$ cat config.mk
export PLATFORM = ihp-sg13g2
export DESIGN_NAME = uart_tx_fifo
export DESIGN_NICKNAME = d
export VERILOG_FILES = /design/src/rtl/uart_tx_fifo.sv
export SDC_FILE = /design/constraint.sdc
export NUM_CORES = 1
export LEC_CHECK = 0
export BUFFER_PORTS_ARGS = -buffer_cell sg13g2_buf_4
export CAP_MARGIN = 20
export CORE_ASPECT_RATIO = 1.25
export CORE_UTILIZATION = 50
export CTS_BUF_LIST = sg13g2_buf_8
export DETAILED_ROUTE_END_ITERATION = 12
export PLACE_DENSITY = 0.72
export SYNTH_ARGS = -nofsm -noshare
export SYNTH_HDL_FRONTEND = slang
export SYNTH_SLANG_ARGS = --single-unit
$ cat constraint.sdc
create_clock -name clk -period 1.3 [get_ports clk]
set_input_delay 0.065 -clock clk [delete_from_list [all_inputs] [get_ports clk]]
set_output_delay 0.065 -clock clk [all_outputs]
set_load 0.05 [all_outputs]
$ cat src/rtl/uart_tx_fifo.sv
// UART transmitter with built-in baud divider, configurable frame format
// and a small transmit FIFO that feeds frames back-to-back.
module uart_tx_fifo #(
    parameter int CLK_DIV    = 104,
    parameter int DATA_BITS  = 8,
    parameter int PARITY     = 0,
    parameter int STOP_BITS  = 1,
    parameter int FIFO_DEPTH = 4
) (
    input  logic                          clk,
    input  logic                          rst,
    input  logic                          send,
    input  logic [7:0]                    data,
    output logic                          tx,
    output logic                          full,
    output logic [$clog2(FIFO_DEPTH):0]   level,
    output logic                          busy,
    output logic                          ready,
    output logic                          overflow
);

    localparam int AW = $clog2(FIFO_DEPTH);
    localparam int LW = AW + 1;
    localparam int CW = (CLK_DIV > 1) ? $clog2(CLK_DIV) : 1;
    localparam logic [CW-1:0] BAUD_MAX = CW'(CLK_DIV - 1);
    localparam logic [2:0]    BIT_MAX  = 3'(DATA_BITS - 1);
    localparam logic          STOP_MAX = (STOP_BITS == 2);
    localparam logic [7:0]    DMASK    = 8'((1 << DATA_BITS) - 1);
    localparam logic [LW-1:0] LVL_FULL = LW'(FIFO_DEPTH);

    typedef enum logic [2:0] {
        S_IDLE,
        S_START,
        S_DATA,
        S_PARITY,
        S_STOP
    } state_t;

    state_t          r_state;
    logic [CW-1:0]   r_baud;
    logic [2:0]      r_bit;
    logic            r_stop;
    logic [7:0]      r_shift;
    logic            r_par;
    logic            r_tx;
    logic            r_ovf;
    logic [7:0]      r_mem [FIFO_DEPTH];
    logic [AW-1:0]   r_wr_ptr;
    logic [AW-1:0]   r_rd_ptr;
    logic [LW-1:0]   r_level;

    state_t          w_next;
    logic [CW-1:0]   w_baud_nxt;
    logic [2:0]      w_bit_nxt;
    logic            w_stop_nxt;
    logic [7:0]      w_shift_nxt;
    logic            w_par_nxt;
    logic            w_tx_nxt;
    logic            w_pop;
    logic            w_push;
    logic            w_full;
    logic            w_has;
    logic            w_tick;
    logic [7:0]      w_head;

    assign w_full = (r_level == LVL_FULL);
    assign w_has  = (r_level != '0);
    assign w_push = send && !w_full;
    assign w_tick = (r_baud == BAUD_MAX);
    assign w_head = r_mem[r_rd_ptr] & DMASK;

    always_comb begin
        w_next      = r_state;
        w_baud_nxt  = r_baud + CW'(1);
        w_bit_nxt   = r_bit;
        w_stop_nxt  = r_stop;
        w_shift_nxt = r_shift;
        w_par_nxt   = r_par;
        w_tx_nxt    = r_tx;
        w_pop       = 1'b0;
        unique case (r_state)
            S_IDLE: begin
                w_baud_nxt = '0;
                w_tx_nxt   = 1'b1;
                if (w_has) begin
                    w_pop    = 1'b1;
                    w_next   = S_START;
                    w_tx_nxt = 1'b0;
                end
            end
            S_START: begin
                if (w_tick) begin
                    w_baud_nxt = '0;
                    w_bit_nxt  = '0;
                    w_next     = S_DATA;
                    w_tx_nxt   = r_shift[0];
                end
            end
            S_DATA: begin
                if (w_tick) begin
                    w_baud_nxt = '0;
                    if (r_bit == BIT_MAX) begin
                        w_stop_nxt = 1'b0;
                        if (PARITY != 0) begin
                            w_next   = S_PARITY;
                            w_tx_nxt = r_par;
                        end else begin
                            w_next   = S_STOP;
                            w_tx_nxt = 1'b1;
                        end
                    end else begin
                        w_bit_nxt   = r_bit + 3'd1;
                        w_shift_nxt = r_shift >> 1;
                        w_tx_nxt    = r_shift[1];
                    end
                end
            end
            S_PARITY: begin
                if (w_tick) begin
                    w_baud_nxt = '0;
                    w_next     = S_STOP;
                    w_tx_nxt   = 1'b1;
                end
            end
            S_STOP: begin
                if (w_tick) begin
                    w_baud_nxt = '0;
                    if (r_stop == STOP_MAX) begin
                        // Chain straight into the next start bit when data waits
                        if (w_has) begin
                            w_pop    = 1'b1;
                            w_next   = S_START;
                            w_tx_nxt = 1'b0;
                        end else begin
                            w_next   = S_IDLE;
                            w_tx_nxt = 1'b1;
                        end
                    end else begin
                        w_stop_nxt = 1'b1;
                    end
                end
            end
            default: begin
                w_next     = S_IDLE;
                w_baud_nxt = '0;
                w_tx_nxt   = 1'b1;
            end
        endcase
        if (w_pop) begin
            w_shift_nxt = w_head;
            w_par_nxt   = (PARITY == 1) ? ~^w_head : ^w_head;
        end
    end

    always_ff @(posedge clk or posedge rst) begin
        if (rst) begin
            r_state <= S_IDLE;
            r_baud  <= '0;
            r_bit   <= '0;
            r_stop  <= 1'b0;
            r_shift <= '0;
            r_par   <= 1'b0;
            r_tx    <= 1'b1;
        end else begin
            r_state <= w_next;
            r_baud  <= w_baud_nxt;
            r_bit   <= w_bit_nxt;
            r_stop  <= w_stop_nxt;
            r_shift <= w_shift_nxt;
            r_par   <= w_par_nxt;
            r_tx    <= w_tx_nxt;
        end
    end

    always_ff @(posedge clk or posedge rst) begin
        if (rst) begin
            r_wr_ptr <= '0;
            r_rd_ptr <= '0;
            r_level  <= '0;
            r_ovf    <= 1'b0;
        end else begin
            if (w_push) r_wr_ptr <= r_wr_ptr + AW'(1);
            if (w_pop)  r_rd_ptr <= r_rd_ptr + AW'(1);
            r_level <= r_level + {{AW{1'b0}}, w_push}
                               - {{AW{1'b0}}, w_pop};
            if (send && w_full) r_ovf <= 1'b1;
        end
    end

    always_ff @(posedge clk) begin
        if (w_push) r_mem[r_wr_ptr] <= data;
    end

    assign tx       = r_tx;
    assign full     = w_full;
    assign level    = r_level;
    assign busy     = (r_state != S_IDLE);
    assign ready    = (r_state == S_IDLE) && !w_has;
    assign overflow = r_ovf;

endmodule

$ cat ihp-sg13g2_excerpts/config.mk
# Excerpt of ihp-sg13g2/config.mk
# A value set with ?= is a default, which the design's own settings replace.
export DONT_USE_CELLS += \
sg13g2_lgcp_1 \
sg13g2_sighold \
sg13g2_slgcp_1 \
sg13g2_dfrbp_2
export IO_PLACER_V ?= Metal2
export IO_PLACER_H ?= Metal3
export MIN_ROUTING_LAYER    ?= Metal2
export MAX_ROUTING_LAYER    ?= Metal5
$ cat ihp-sg13g2_excerpts/tech.lef
# Excerpt of ihp-sg13g2/lef/sg13g2_tech.lef
LAYER Metal2
  TYPE ROUTING ;
  DIRECTION VERTICAL ;
  PITCH 0.48 ;
  WIDTH 0.20 ;
END Metal2
LAYER Metal3
  TYPE ROUTING ;
  DIRECTION HORIZONTAL ;
  PITCH 0.42 ;
  WIDTH 0.20 ;
END Metal3
LAYER Metal4
  TYPE ROUTING ;
  DIRECTION VERTICAL ;
  PITCH 0.48 ;
  WIDTH 0.20 ;
END Metal4
LAYER Metal5
  TYPE ROUTING ;
  DIRECTION HORIZONTAL ;
  PITCH 0.42 ;
  WIDTH 0.20 ;
END Metal5
# Excerpt of ihp-sg13g2/lef/sg13g2_stdcell.lef
SITE CoreSite
  CLASS CORE ;
  SIZE 0.48 BY 3.78 ;
END CoreSite
$ cat ihp-sg13g2_excerpts/setRC.tcl
# Excerpt of ihp-sg13g2/setRC.tcl
# Resistance in kohm and capacitance in pF, per um of wire. Final timing uses extracted values instead.
set_layer_rc -layer Metal2 -resistance 2.53519E-03 -capacitance 1.69121E-04
set_layer_rc -layer Metal3 -resistance 1.54329E-03 -capacitance 1.82832E-04
set_layer_rc -layer Metal4 -resistance 6.31424E-04 -capacitance 1.66454E-04
set_layer_rc -layer Metal5 -resistance 6.84051E-04 -capacitance 8.57431E-05
set_wire_rc -signal -resistance 2.07259E-03 -capacitance 1.73072E-04
set_wire_rc -clock -resistance 2.48603E-03 -capacitance 1.44812E-04
$ cat ihp-sg13g2_excerpts/cells.lib
/* An excerpt, not the whole library; the values are those that the flow read. Cells: for some kinds
   of gate, the type with the most total area after synthesis of run 1. Some cells of the worst
   setup path after layout of run 1 are included. Some of that path's arcs have their delay table,
   in full. Of an arc's conditions, only those that set its delay on the path are kept. Everything
   else is left out. */
/* ihp-sg13g2/lib/sg13g2_stdcell_typ_1p20V_25C.lib */
library (sg13g2_stdcell_typ_1p20V_25C) {
  delay_model : table_lookup;
  capacitive_load_unit (1,pf);
  leakage_power_unit : "1pW";
  time_unit : "1ns";
  voltage_unit : "1V";
  nom_temperature : 25;
  nom_voltage : 1.2;
  operating_conditions (sg13g2_stdcell_typ_1p20V_25C) {
    process : 1;
    temperature : 25;
    voltage : 1.2;
  }
  lu_table_template (TIMING_DELAY_7x7ds1) {
    variable_1 : input_net_transition;
    variable_2 : total_output_net_capacitance;
  }
  cell (sg13g2_a221oi_1) {
    area : 14.5152;
    pin (Y) {
      direction : "output";
      function : "!((A1*A2)+(B1*B2)+C1)";
      timing () {
        related_pin : "B1";
        timing_sense : negative_unate;
        timing_type : combinational;
        when : "(A1 * !A2 * B2 * !C1)";
        cell_rise (TIMING_DELAY_7x7ds1) {
          index_1 ("0.0186, 0.0966, 0.174, 0.3294, 0.6408, 1.263, 2.5074");
          index_2 ("0.001, 0.0234, 0.039, 0.0648, 0.108, 0.18, 0.3");
          values ( \
            "0.0954356, 0.296232, 0.433787, 0.660945, 1.04095, 1.67418, 2.72955", \
            "0.122105, 0.32595, 0.464102, 0.691878, 1.0722, 1.70558, 2.76193", \
            "0.141586, 0.351917, 0.490416, 0.718543, 1.0994, 1.73289, 2.78956", \
            "0.169938, 0.40228, 0.54362, 0.772564, 1.15366, 1.78748, 2.84372", \
            "0.207464, 0.48954, 0.64349, 0.881386, 1.26593, 1.90095, 2.95675", \
            "0.254606, 0.618826, 0.801697, 1.06937, 1.4767, 2.12261, 3.17955", \
            "0.323366, 0.80188, 1.03714, 1.36095, 1.83484, 2.5348, 3.6255" \
          );
        }
      }
    }
    pin (A1) {
      direction : "input";
      capacitance : 0.00296655;
    }
    pin (A2) {
      direction : "input";
      capacitance : 0.00300247;
    }
    pin (B1) {
      direction : "input";
      capacitance : 0.00292453;
    }
    pin (B2) {
      direction : "input";
      capacitance : 0.00302059;
    }
    pin (C1) {
      direction : "input";
      capacitance : 0.0028559;
    }
  }
  cell (sg13g2_dfrbpq_1) {
    area : 48.9888;
    cell_leakage_power : 510.516;
    pin (Q) {
      direction : "output";
      function : "IQ";
      timing () {
        related_pin : "CLK";
        timing_sense : non_unate;
        timing_type : rising_edge;
        cell_rise (TIMING_DELAY_7x7ds1) {
          index_1 ("0.0186, 0.0966, 0.174, 0.3294, 0.6408, 1.263, 2.5074");
          index_2 ("0.001, 0.0234, 0.039, 0.0648, 0.108, 0.18, 0.3");
          values ( \
            "0.156312, 0.221556, 0.264872, 0.336742, 0.456284, 0.655461, 0.98727", \
            "0.193883, 0.259702, 0.303134, 0.374646, 0.494267, 0.693571, 1.02603", \
            "0.219552, 0.28525, 0.328671, 0.400172, 0.519756, 0.718981, 1.05283", \
            "0.258003, 0.323679, 0.367198, 0.438686, 0.558207, 0.75734, 1.0894", \
            "0.313349, 0.378983, 0.422406, 0.494019, 0.613563, 0.812697, 1.14462", \
            "0.389671, 0.455303, 0.498808, 0.570266, 0.689911, 0.889149, 1.22102", \
            "0.492522, 0.55849, 0.601935, 0.673454, 0.793027, 0.992345, 1.32417" \
          );
        }
      }
    }
    pin (CLK) {
      direction : "input";
      capacitance : 0.00276968;
    }
    pin (D) {
      direction : "input";
      capacitance : 0.00141962;
    }
    pin (RESET_B) {
      direction : "input";
      capacitance : 0.00508666;
    }
    ff (IQ,IQN) {
      clear : "RESET_B'";
      clocked_on : "CLK";
      next_state : "D";
    }
  }
  cell (sg13g2_mux2_1) {
    area : 18.144;
    cell_leakage_power : 246.339;
    pin (X) {
      direction : "output";
      function : "(!S*A0)+(S*A1)";
    }
    pin (A0) {
      direction : "input";
      capacitance : 0.00278055;
    }
    pin (A1) {
      direction : "input";
      capacitance : 0.00288461;
    }
    pin (S) {
      direction : "input";
      capacitance : 0.00505031;
    }
  }
  cell (sg13g2_nand2_1) {
    area : 7.2576;
    cell_leakage_power : 81.2456;
    pin (Y) {
      direction : "output";
      function : "!(A*B)";
    }
    pin (A) {
      direction : "input";
      capacitance : 0.00288593;
    }
    pin (B) {
      direction : "input";
      capacitance : 0.00297812;
    }
  }
  cell (sg13g2_o21ai_1) {
    area : 9.072;
    cell_leakage_power : 126.64;
    pin (Y) {
      direction : "output";
      function : "!((A1+A2)*B1)";
    }
    pin (A1) {
      direction : "input";
      capacitance : 0.00337155;
    }
    pin (A2) {
      direction : "input";
      capacitance : 0.0033406;
    }
    pin (B1) {
      direction : "input";
      capacitance : 0.00320963;
    }
  }
}
* After elaboration in Yosys (flattened, before gate mapping)
Memories as Yosys holds them, arrays and structs flattened.
Index checks and enable logic that the tools add are counted.
** Operators by class
- $add $sub $neg :: 6
- Eq/ne operators :: 16
- Multiplexer cells :: 38
- Reductions and logical operators :: 18
** Operator list (count)
- 8-bit 2-to-1 mux :: 4
- 3-bit 2-to-1 mux :: 10
- 2-bit inequality test (second input constant) :: 9
- 1-bit 2-to-1 mux :: 17
- 3-bit case mux with 5 select lines :: 1
- 7-bit 2-to-1 mux :: 2
- 3-bit == test (second input constant) :: 3
- 4-bit AND reduction :: 2
- 2-bit nonzero test :: 4
- 7-bit by 1-bit adder with 7-bit output (second input constant) :: 1
- 7-bit == test (second input constant) :: 1
- 7-bit AND reduction :: 1
- 3-bit by 2-bit == test with 1-bit output (second input constant) :: 2
- 3-bit case mux with 2 select lines :: 1
- 3-bit nonzero test :: 2
- 1-bit case mux with 5 select lines :: 1
- 5-bit AND reduction :: 1
- 2-bit by 1-bit adder with 2-bit output (second input constant) :: 2
- 1-bit case mux with 2 select lines :: 2
- 4-bit OR reduction :: 1
- 3-bit by 1-bit adder with 3-bit output :: 1
- 3-bit by 1-bit adder with 3-bit output (second input constant) :: 1
- 3-bit by 1-bit == test with 1-bit output (second input constant) :: 1
- 1-bit logical AND :: 3
- other kinds (4) :: 5
** Word-level totals
- Register bits :: 31
- Bits in writable memories :: 32
- Input port bits :: 11
- Logic and storage cells :: 89
- Memories kept :: 1
** Memory list
- r_mem :: words 4, bits a word 8, read ports 1, clocked after Yosys merged registers in 0, wr ports 1, RTL line 47 : logic [7:0] r_mem [FIFO_DEPTH];

* Longest topological paths before layout
Gate-level depths: netlist of run 1.
- Depth after elaboration :: 7
- Mapped depth :: 7

* Worst setup path after synthesis of run 1
OpenSTA, ideal clock, no wires.
- Kind :: reg-to-reg
- Start :: register r_level[0] (netlist: level[0])
- End :: memory r_mem[2][0]
- Library setup time :: 0.118 ns
- Arrival time :: 1.335 ns
- Required time :: 1.182 ns
- Setup slack :: -0.153 ns
- Stages on the path, launching flop included :: 8
- Clock period less this slack :: 1.453 ns
- Cell sequence :: dfrbpq_1 -> nor2_1 -> nand2_1 -> inv_1 -> nor2_1 -> nand3b_1 -> buf_1 -> mux2_1
** Between the ends
- Cells in the longest elaborated chain, start to end :: 5
** Ends and longest elaborated chain
- start: declaration :: RTL line 50 : logic [LW-1:0] r_level;
- start signal: assignment :: RTL line 184 : r_level <= r_level + {{AW{1'b0}}, w_push}
- 3-bit == test :: RTL line 66 : assign w_full = (r_level == LVL_FULL);
- net full :: RTL line 15 : output logic full,
- 1-bit zero test :: RTL line 68 : assign w_push = send && !w_full;
- 1-bit logical AND :: RTL line 68
- 1-bit 2-to-1 mux :: RTL line 191 : if (w_push) r_mem[r_wr_ptr] <= data;
- 1-bit 2-to-1 mux (implied by the code) :: RTL line 191
- end: declaration :: RTL line 47
The timed path passes the listed nets, and every way through them passes these cells.

* Final worst setup path of run 1
- Start :: register r_baud[5]
- End :: register r_tx (netlist: tx)
** Between the ends
- Cells in the longest elaborated chain, start to end :: 3
- Elaborated cells between the ends (all ways) :: 6
- Those cells by class :: eq/ne: 5; reduce/logical: 1
** Ends and longest elaborated chain
- start: declaration :: RTL line 40 : logic [CW-1:0] r_baud;
- start signal: assignment :: RTL line 166 : r_baud <= w_baud_nxt;
- 7-bit == test * :: RTL line 69 : assign w_tick = (r_baud == BAUD_MAX);
- 2-bit inequality test (no source line)
- 5-bit AND reduction (no source line) *
- end signal: assignment :: RTL line 171 : r_tx <= w_tx_nxt;
- end: declaration :: RTL line 45 : logic r_tx;
Every way passes the cells marked *; elsewhere a longest branch is shown, timed or not.
A chain may end at the register's enable or synchronous reset.

* Cells and area after synthesis of run 1, for the excerpt's cell types
** Instances and area
- dfrbpq_1 :: count 62, area 3037.3 µm²
- mux2_1 :: count 34, area 616.9 µm²
- nand2_1 :: count 22, area 159.7 µm²
- o21ai_1 :: count 13, area 117.9 µm²
- a221oi_1 :: count 2, area 29.0 µm²
- types not in the excerpt (28) :: count 110, area 1320.7 µm²
- total :: count 243, area 5281.5 µm²

* Worst setup path after layout of run 1, arc by arc
With extracted wires. A load is pins plus wire; the timer also models wire resistance, so a delay can differ from the table's value at that load.
** Launch
- Kind :: reg-to-reg
- Launch clock arrival :: 0.2185 ns
** Arc by arc
- dfrbpq_1 :: arc CLK to Q, transitions rise to rise, wire delay to the input 0.0000 ns, input transition 0.0267 ns, load 0.0179 pF, cell delay 0.2094 ns, output arrival 0.4279 ns
- nand4_1 :: arc D to Y, transitions rise to fall, wire delay to the input 0.0002 ns, input transition 0.0805 ns, load 0.0130 pF, cell delay 0.2003 ns, output arrival 0.6284 ns
- or3_1 :: arc C to X, transitions fall to fall, wire delay to the input 0.0001 ns, input transition 0.1764 ns, load 0.0176 pF, cell delay 0.2216 ns, output arrival 0.8501 ns
- a21o_1 :: arc A2 to X, transitions fall to fall, wire delay to the input 0.0003 ns, input transition 0.0815 ns, load 0.0177 pF, cell delay 0.1741 ns, output arrival 1.0245 ns
- a221oi_1 :: arc B1 to Y, transitions fall to rise, wire delay to the input 0.0001 ns, input transition 0.0710 ns, load 0.0040 pF, cell delay 0.1404 ns, output arrival 1.1649 ns
- a21o_1 :: arc B1 to X, transitions rise to rise, wire delay to the input 0.0000 ns, input transition 0.1194 ns, load 0.0039 pF, cell delay 0.1022 ns, output arrival 1.2671 ns
** At the end point
- Arrival time :: 1.2672 ns
- Required time :: 1.4031 ns
- Setup slack :: 0.1359 ns

==> results of run 1 <==
==> through the flow <==
step | total power, W | instances | setup WS [ns] | hold slack (ns) | cell area [um^2]
CTS | 0.00623 | 343 | 0.0536 | 0.0285 | 6410
floorplan | 0.00435 | 274 | 0.0127 | 0.190 | 5510
global placement | 0.00463 | 311 | 0.0852 | 0.271 | 5930
finish | 0.00620 | 347 | 0.136 | 0.0415 | 6460
detailed placement | 0.00466 | 311 | 0.0783 | 0.271 | 5930
global route | 0.00646 | 347 | 0.00812 | 0.0220 | 6460
==> state kept, by name, summed over array words and instances, names as in the netlist <==
signal / count
level: 3
r_mem: 32
tx: 1
r_rd_ptr: 2
r_bit: 3
overflow: 1
r_state: 3
r_baud: 7
r_wr_ptr: 2
r_shift: 8
==> power by group through the flow <==
stage | Sequential [W] | Clock [W] | Combinational (W)
final | 0.00360 | 0.00155 | 0.00105
after global placement | 0.00361 | 0 | 0.00102
after global routing | 0.00365 | 0.00167 | 0.00114
after detailed placement | 0.00362 | 0 | 0.00104
after CTS | 0.00360 | 0.00157 | 0.00105
after floorplan | 0.00366 | 0 | 0.000687
==> layer usage <==
layer	part of all wire [%]	vias up	global-route usage, %
Metal4	0.99	0	0
Metal5	0	-	0
Metal1	-	1092	-
Metal2	58	894	16.6
Metal3	41	24	9.38
==> how the worst min path moves through the flow <==
stage,endpoint,cells after the start
CTS,r_mem[2][1],2
detailed placement,r_mem[2][5],2
finish,r_mem[2][5],2
global placement,r_mem[3][1],2
floorplan,overflow,1
global route,r_mem[3][1],2
==> layout by cell type (no fill, tap or decap) <==
cell / synthesis / routed
a21oi_2: 1 / 1
nor2b_1: 2 / 2
nor3_1: 7 / 7
mux4_1: 8 / 8
nor3_2: 1 / 1
a221oi_1: 2 / 2
nand3b_1: 3 / 3
a21o_1: 4 / 4
a22oi_1: 6 / 6
dfrbpq_2: 0 / 2
o21ai_1: 13 / 13
a21oi_1: 7 / 7
buf_8: 0 / 18
tiehi: 1 / 32
nor4_1: 1 / 1
nand3_1: 12 / 12
nand2_1: 22 / 22
xnor2_1: 8 / 8
and2_1: 1 / 1
buf_2: 2 / 4
inv_2: 0 / 1
buf_1: 6 / 24
and4_1: 1 / 1
buf_4: 1 / 21
nand2_2: 1 / 1
nor2_1: 12 / 12
or2_1: 2 / 2
or3_1: 2 / 2
dfrbpq_1: 62 / 60
nand4_1: 2 / 2
and3_1: 3 / 3
inv_1: 9 / 23
xor2_1: 3 / 3
mux2_1: 34 / 34
nor4_2: 1 / 1
nand2b_1: 3 / 3
==> timing repair <==
action	CTS	global route
endpoints found under the setup margin	0	23
resized for setup	0	1
hold buffers	0	0
setup buffers	0	4
==> area by class of cell <==
cell class                 instances  area (um^2)
clock buffer                      17          401
clock inverter                    15         81.6
fill                             531         3880
inverter                           9         50.8
multi-input combinational        162         2110
sequential                        62         3040
tie                               32          232
timing repair buffer              50          539
==> kinds of logic after synthesis <==
group                     count (synthesis)
and+or+nand+nor                          76
DFF                                      62
muxes                                    42
AOI/OAI and AO/OA                        33
buffers and inverters                    18
xor gates and xnor gates                 11
other                                     1
==> out/results.txt, run 1 <==
Area Overhead vs Synth: 22.3%
die area: 19000 um^2
FMAX: 859 MHz
Worst Hold Launch: data[5]
critical path class: reg -> reg
peak supply drop: 11.9 mV
failing checks: fanout limit
sw frac: 19.4%
multiplexer share of the synthesized area: 17.5%
number of global-route vias before repair: 2153
Slew Limit Fails: 0
worst r2r src: r_baud[5]
Initial DRC Count: 98
Post-DRT Antenna Nets: 0
status: finished with violations
most used cell, CP: a21o_1
Metal3 wire length: 3180 um
top cell type by total area after synthesis: dfrbpq_1
Pwr Density: 960 nW/um^2
fin nets: 345
P_int: 0.00500 W
Simple-Gate Fraction of Synth Area: 13.1%
sw power: 0.00120 W
Pre-antenna DRT Iters: 4
setup violators final: 0
RePlAce Congestion: 0.456
CP Max Fanout: 4
Slew headroom: 89.5%
via count: 2010
ANT cells: 0
CP endpoint: tx
gr usage total: 6.27%
leakage: 281 nW
largest net degree at the start of global routing: 17
initial core utilization: 51.1%
Metal2 wire length: 4450 um
Vias/cell: 5.79
top cell type's share of synthesized area: 57.5%
largest family of logic cells by synthesized area: multiplexers
first-pass GRT wire length: 13000 um
Logic pwr share: 16.9%
# IOs: 19
final critical-path share of the clock period: 89.5%
clock skew: 0.00555 ns
max incr delay on CP: 0.22 ns
share of layout cells above drive strength 1: 14.4%
CTS Buf Count: 17
Mapped Cells: 243
post-synthesis sequential element count: 62
Post-synth top flop: dfrbpq_1
# Taps: 0
most instantiated library cell after synthesis: dfrbpq_1
final core utilization: 62.4%
complex-gate fraction of the synthesized area: 6.45%
CP required: 1.40 ns
Hold WC Path Type: in -> reg
post-route DRC violation count: 0
std cell rows: 30
XOR/XNOR share of the synthesized area: 3.02%
worst slew pin tran: 0.262 ns
dpl hpwl: 5580 um
max-fanout violation count: 1
max-cap viol count: 0
synthesis warning total: 1
synthesized area: 5280 um^2
root buf cell: buf_8
drt total wl: 7710 um
R2R depth: 5
setup slack, reg-to-reg: 0.14 ns
RSZ-0062 raised after global routing: no
clock latency on the worst-skew pair: 0.22 ns
crit-path cells: nand4_1 > or3_1 > a21o_1 > a221oi_1 > a21o_1
critical path data arrival time: 1.27 ns
Clock Sink Count: 62
Area contributors post-synth: dfrbpq_1 58%, mux2_1 12%, mux4_1 5.8%
clock share of power: 25.0%
setup TNS: 0 ns
initial antenna violation count: 0
most frequent cells after synthesis: 62 x dfrbpq_1, 34 x mux2_1, 22 x nand2_1
post-synth cell types: 33
Tmin final: 1.16 ns
Startpoint Class: flop
Seq pwr share: 58.0%
CP top delay family: simple AND/OR/NAND/NOR gates
CTS HTree Levels: 4
Critical Path Sink Type: flop
clock transition at the registers of the reported paths: 0.03 ns
drt wl/cell: 22.2 um
worst setup path startpoint: r_baud[5]
Post-Syn Area per Cell: 21.7 um^2
Final Hold Fails: 0
WL Metal4: 76 um
total gr overflow: 0
CP Buf/Inv Count: 0
Port Buf Inserts: 18
die extent in x: 127 um
clk buf depth: 2
Die H: 150 um
Crit path depth: 5
worst reg2reg endpoint: tx
post-synthesis sequential area ratio: 57.5%
Crit-path slowest cell: or3_1
Core ar.: 10300 um^2
TritonCTS clock tree: done
Power figures use the tool's default switching activity.
==> inputs of run 2 (changes only) <==
--- a/config.mk
+++ b/config.mk
@@ -5,6 +5,7 @@
 export SDC_FILE = /design/constraint.sdc
 export NUM_CORES = 1
 export LEC_CHECK = 0
+export ABC_AREA = 1
 export BUFFER_PORTS_ARGS = -buffer_cell sg13g2_buf_4
 export CAP_MARGIN = 20
 export CORE_ASPECT_RATIO = 1.25
==> run 2 against run 1 <==
Net effect: the run still ends with fanout limit unresolved; largest power group unchanged; clock-buffer cell count unchanged; non-clock buffer count unchanged; global-route usage grew 0.41 points; critical path type unchanged; hold slack improved by 0.013 ns; critical path depth increased by 6; power fell by 3.7%; synthesized cell count is 36% higher; register-to-register slack lost 0.02 ns; combinational power fell by 6%.
==> out/results.txt, run 2 <==
crit-path cells: nand2_2 > nor2b_2 > nand2_2 > nand2_2 > nand3_1 > buf_4 > xnor2_1 > nand2_2 > nand2_2 > nand2_2 > nand2_1
via count: 2326 (+16%)
Post-DRT Antenna Nets: 0 (unchanged)
Worst Hold Launch: send
status: finished with violations
clk buf depth: 2 (unchanged)
Crit-path slowest cell: dfrbpq_1
final critical-path share of the clock period: 91.1% (+1.5 points)
Post-Syn Area per Cell: 16.0 um^2 (-27%)
most frequent cells after synthesis: 81 x nand2_1, 62 x dfrbpq_1, 44 x o21ai_1
top cell type's share of synthesized area: 57.6% (+0.12 points)
failing checks: fanout limit
drt total wl: 8270 um (+7.2%)
drt wl/cell: 19.8 um (-11%)
hold-fix buffers at CTS: 0 (unchanged)
clock transition at the registers of the reported paths: 0.03 ns (about the same)
CP Max Fanout: 4 (unchanged)
synthesis warning total: 1 (unchanged)
root buf cell: buf_8
TritonCTS clock tree: done
post-synthesis sequential element count: 62 (unchanged)
CTS Buf Count: 17 (unchanged)
Post-synth top flop: dfrbpq_1
Slew headroom: 90.7% (+1.1 points)
dpl hpwl: 6310 um (+13%)
Area Overhead vs Synth: 20.1%
RePlAce Congestion: 0.467 (+2.5%)
Pre-antenna DRT Iters: 4 (unchanged)
Critical Path Sink Type: flop
share of layout cells above drive strength 1: 14.4% (-0.055 points)
worst reg2reg endpoint: level[2]
Final Power: 0.00597 W (-3.7%)
largest net degree at the start of global routing: 17 (unchanged)
gr usage total: 6.68% (+0.41 points)
commonest non-fill, non-tap cell in the layout: nand2_1
ANT cells: 0 (unchanged)
setup slack, reg-to-reg: 0.12 ns (-0.02 ns)
initial core utilization: 52.7% (+1.7 points)
R2R depth: 11 (+6)
# IOs: 19 (unchanged)
final core utilization: 63.3% (+0.88 points)
total gr overflow: 0 (unchanged)
clock latency on the worst-skew pair: 0.22 ns (about the same)
Regs by FF count: r_mem: 32 flops, r_shift: 8 flops, r_baud: 7 flops
max-cap viol count: 0 (unchanged)
FMAX: 845 MHz (-1.7%)
Mapped Cells: 330 (+36%)
Tmin final: 1.18 ns (+0.0200 ns)
max reg flops: 32 (unchanged)
Core ar.: 10000 um^2 (-3.3%)
clock skew: 0.00436 ns (-0.00119 ns)
critical path class: reg -> reg
initial antenna violation count: 0 (unchanged)
Worst Hold End: overflow
top cell type by total area after synthesis: dfrbpq_1
Pwr Density: 944 nW/um^2 (-1.7%)
Initial DRC Count: 112 (+14%)
die area: 19000 um^2 (-0.15%)
# Taps: 0 (unchanged)
peak supply drop: 17.6 mV (+47%)
die extent in x: 127 um (about the same)
commonest non-fill, non-tap cells in the layout: 81 x nand2_1, 62 x dfrbpq_1, 44 x o21ai_1, 35 x inv_1, 32 x tiehi
worst r2r src: r_baud[0]
Startpoint Class: flop
worst slew pin tran: 0.234 ns (-0.0285 ns)
most instantiated library cell after synthesis: nand2_1
post-synthesis sequential area ratio: 57.6% (+0.12 points)
post-route DRC violation count: 0 (unchanged)
std cell rows: 29 (-3.3%)
CTS HTree Levels: 4 (unchanged)
number of global-route vias before repair: 2357 (+9.5%)
setup violators final: 0 (unchanged)
leakage: 263 nW (-6.4%)
first-pass GRT wire length: 13900 um (+6.5%)
Hold WC Path Type: in -> reg
Final Hold Fails: 0 (unchanged)
most used cell, CP: nand2_2
Clock Sink Count: 62 (unchanged)
Vias/cell: 5.56 (-3.9%)
Port Buf Inserts: 18 (unchanged)
Final Cell Area: 6330 um^2 (-2.0%)
Placed Instance Area: 5860 um^2 (-1.2%)
Top reg by flops: r_mem
max-fanout violation count: 1 (unchanged)
Area contributors post-synth: dfrbpq_1 58%, nand2_1 11%, o21ai_1 7.6%
Die H: 150 um (about the same)
Slew Limit Fails: 0 (unchanged)
synthesized area: 5270 um^2 (-0.21%)
post-synth cell types: 24 (-27%)
CP required: 1.41 ns (about the same)
critical path data arrival time: 1.29 ns (+0.02 ns)
fin nets: 429 (+24%)
max incr delay on CP: 0.20 ns (-0.02 ns)
hold path depth: 2 (unchanged)
-- run 2: area by class of cell --
type,count,area [um^2]
inverter,36,205
fill,529,3670
multi-input combinational,219,1920
clock inverter,2,10.9
timing repair buffer,50,521
clock buffer,17,401
tie,32,232
sequential,62,3040
-- run 2: how the worst max path moves through the flow --
stage,startpoint,endpoint,slack (ns)
3_5_place_dp,level[1],r_mem[1][7],0.05
3_3_place_gp,level[1],r_mem[1][7],0.13
6_report,r_baud[0],level[2],0.12
4_1_cts,level[1],r_mem[1][7],0.03
5_1_grt,r_baud[0],level[2],-0.02
2_1_floorplan,r_state[1],r_state[2],0.08
-- run 2: logic make-up (layout without fill, tap and decap cells) --
kind of cell / after synthesis / count (layout) / share of synthesized area, %
AO/OA/AOI/OAI: 74 / 74 / 13.2
XOR/XNOR: 7 / 7 / 1.93
buffers and inverters: 48 / 105 / 5.82
flip-flops: 62 / 62 / 57.6
multiplexers: 1 / 1 / 0.344
other: 1 / 32 / 0.138
AND/OR/NAND/NOR: 137 / 137 / 21.0
-- run 2: worst max-delay path, delay by kind of cell, from the launching register on --
kind	cells	cell delay (ns)
and+or+nand+nor	9	0.60
xor gates and xnor gates	1	0.14
buffers and inverters	1	0.11
DFF	1	0.20
-- run 2: what timing repair did --
action,4_1_cts,5_1_grt
endpoints found under the setup margin,0,18
gates resized for setup,0,2
endpoints found under the hold margin,0,0
setup buffers,0,6
-- run 2: per-stage QoR --
stage	hold WS, ns	worst slack (ns)	setup TNS (ns)	std cells
after detailed placement	0.281	0.0486	0	393
final	0.0545	0.116	0	418
after global placement	0.268	0.132	0	393
after floorplan	0.193	0.0815	0	361
after global routing	0.0363	-0.0205	-0.0319	418
after CTS	0.0441	0.0299	0	412
-- run 2: where the power goes --
part           switching [W]  internal (W)
registers           0.000208       0.00331
clock network       0.000518      0.000952
logic               0.000577      0.000407
total                0.00130       0.00467
-- run 2: per-layer routing --
layer,global-route usage (%),vias to the layer above,wire length [um]
Metal3,9.98,31,3270
Metal4,0,2,109
Metal2,17.7,1021,4880
Metal5,0,-,12
Metal1,-,1272,-
==> inputs of run 3 (changes only) <==
--- a/config.mk
+++ b/config.mk
@@ -9,10 +9,10 @@
 export BUFFER_PORTS_ARGS = -buffer_cell sg13g2_buf_4
 export CAP_MARGIN = 20
 export CORE_ASPECT_RATIO = 1.25
-export CORE_UTILIZATION = 50
+export CORE_UTILIZATION = 45
 export CTS_BUF_LIST = sg13g2_buf_8
 export DETAILED_ROUTE_END_ITERATION = 12
-export PLACE_DENSITY = 0.72
+export PLACE_DENSITY = 0.66
 export SYNTH_ARGS = -nofsm -noshare
 export SYNTH_HDL_FRONTEND = slang
 export SYNTH_SLANG_ARGS = --single-unit
==> constraint.sdc (replaced) <==
create_clock -name clk -period 1.5 [get_ports clk]
set_input_delay 0.075 -clock clk [delete_from_list [all_inputs] [get_ports clk]]
set_output_delay 0.075 -clock clk [all_outputs]
set_load 0.05 [all_outputs]
==> run 3 against run 2 <==
Net effect: the flow still finishes with violations (fanout limit); sequential power fell by 13%; clock skew decreased by 0.0012 ns; clock-buffer cell count unchanged; critical path depth shrank 4; routed wire length down 5.2%; sequential cell count unchanged; non-clock buffer count shrank 12; critical endpoint is now r_mem[3][7]; largest cell class unchanged.
==> out/results.txt, run 3 (same netlist as run 2, synthesis figures left out) <==
Slew Limit Fails: 0 (unchanged)
RSZ-0062 raised after global routing: no
# Taps: 0 (unchanged)
failing checks: fanout limit
number of global-route vias before repair: 2325 (-1.4%)
setup violators final: 0 (unchanged)
max-fanout violation count: 1 (unchanged)
Die H: 156 um (+4.1%)
die extent in x: 132 um (+3.9%)
ANT cells: 0 (unchanged)
Critical Path Sink Type: flop
peak supply drop: 5.91 mV (-66%)
Core ar.: 11300 um^2 (+13%)
drt wl/cell: 19.3 um (-2.4%)
initial core utilization: 46.6% (-6.1 points)
worst slew pin tran: 0.330 ns (+0.0960 ns)
root buf cell: buf_8
Final Power: 0.00514 W (-14%)
FMAX: 782 MHz (-7.4%)
RePlAce Congestion: 0.455 (-2.5%)
post-route DRC violation count: 0 (unchanged)
critical path class: reg -> reg
gr usage total: 5.89% (-0.79 points)
leakage: 349 nW (+33%)
fin nets: 417 (-2.8%)
CP Max Fanout: 8 (+4)
CP required: 1.59 ns (+0.18 ns)
clock latency on the worst-skew pair: 0.22 ns (about the same)
Slew headroom: 86.9% (-3.8 points)
worst r2r src: level[1]
die area: 20600 um^2 (+8.2%)
first-pass GRT wire length: 13400 um (-3.3%)
clock skew: 0.00316 ns (-0.00120 ns)
dpl hpwl: 6020 um (-4.6%)
clk buf depth: 2 (unchanged)
Pwr Density: 826 nW/um^2 (-12%)
Clock Sink Count: 62 (unchanged)
critical path data arrival time: 1.37 ns (+0.08 ns)
Placement Setup Slack: 0.216 ns (+0.168 ns)
clock transition at the registers of the reported paths: 0.03 ns (about the same)
Area Overhead vs Synth: 18.1%
Hold WC Path Type: in -> reg
share of layout cells above drive strength 1: 13.5% (-0.81 points)
Setup WS post-layout: 0.221 ns (+0.106 ns)
TritonCTS clock tree: done
Top reg by flops: r_mem
Port Buf Inserts: 18 (unchanged)
hold-fix buffers at CTS: 0 (unchanged)
std cell rows: 31 (+6.9%)
Placed Instance Area: 5820 um^2 (-0.71%)
CTS HTree Levels: 4 (unchanged)
via count: 2252 (-3.2%)
Pre-antenna DRT Iters: 4 (unchanged)
WL Metal4: 64 um (-41%)
# IOs: 19 (unchanged)
Regs by FF count: r_mem: 32 flops, r_shift: 8 flops, r_baud: 7 flops
Final Hold Fails: 0 (unchanged)
Initial DRC Count: 128 (+14%)
commonest non-fill, non-tap cell in the layout: nand2_1
max-cap viol count: 0 (unchanged)
total gr overflow: 0 (unchanged)
commonest non-fill, non-tap cells in the layout: 81 x nand2_1, 62 x dfrbpq_1, 44 x o21ai_1, 35 x inv_1, 32 x tiehi
Tmin final: 1.28 ns (+0.0945 ns)
Startpoint Class: flop
Post-CTS Repair Setup Buffers: 0 (unchanged)
Vias/cell: 5.55 (-0.32%)
largest net degree at the start of global routing: 17 (unchanged)
Post-DRT Antenna Nets: 0 (unchanged)
Post-CTS Resized: 0 (unchanged)
top sig layer: Metal4
status: finished with violations
Metal3 wire length: 3140 um (-4.0%)
Final Cell Area: 6230 um^2 (-1.6%)
drt total wl: 7830 um (-5.2%)
max reg flops: 32 (unchanged)
final core utilization: 55.1% (-8.2 points)
Metal2 wire length: 4630 um (-5.0%)
final critical-path share of the clock period: 85.2% (-5.8 points)
worst setup path startpoint: level[1]
setup TNS: 0 ns (unchanged)
Worst Hold Launch: send
initial antenna violation count: 0 (unchanged)
CTS Buf Count: 17 (unchanged)
==> run 3: changes by cell type in the layout (fill, tap and decap cells not counted) <==
cell	delta
nor2b_2	-1
buf_1	-8
buf_2	-3
buf_4	-1
nor2b_1	+1
==> run 3: layout make-up <==
cell class              instances  area [um^2]
clock inverters                 2         10.9
fillers                       638         5080
inverters                      36          205
flip-flops and latches         62         3040
repair buffers                 38          421
multi-input cells             219         1920
tie cells                      32          232
clock buffers                  17          401
==> run 3: power by group <==
part / switching (W) / internal, W
Combinational: 0.000483 / 0.000334
Clock: 0.000447 / 0.000825
Sequential: 0.000185 / 0.00287
==> run 3: per-stage QoR <==
stage                     std cells  hold WS [ns]
after floorplan                 361         0.203
after global placement          387         0.272
after detailed placement        387         0.278
after CTS                       406        0.0474
after global routing            406        0.0386
final                           406        0.0565
==> run 3: path summary, 6_finish.rpt <==
kind | to | slack [ns] | cells past startpoint
max reg2reg | r_mem[3][7] | 0.22 | 7
min | overflow | 0.06 | 2
max in group asynchronous | r_shift[4] | 0.99 | 3
min reg2reg | r_baud[0] | 0.28 | 1
min in group asynchronous | r_wr_ptr[1] | 0.21 | 2
max | r_mem[3][7] | 0.22 | 7
==> run 3: routing by layer <==
| layer | up-vias | GRT usage, % |
|---|---|---|
| Metal5 | - | 0 |
| Metal4 | 0 | 0 |
| Metal3 | 25 | 8.46 |
| Metal2 | 983 | 16.1 |
| Metal1 | 1244 | - |
==> run 3: worst max-delay path, cell delays in order (launching register included) <==
cell	delay (ns)
dfrbpq_1	0.24
inv_1	0.07
nand3_1	0.07
nand2_2	0.09
inv_1	0.10
nand3_1	0.31
buf_4	0.19
o21ai_1	0.09
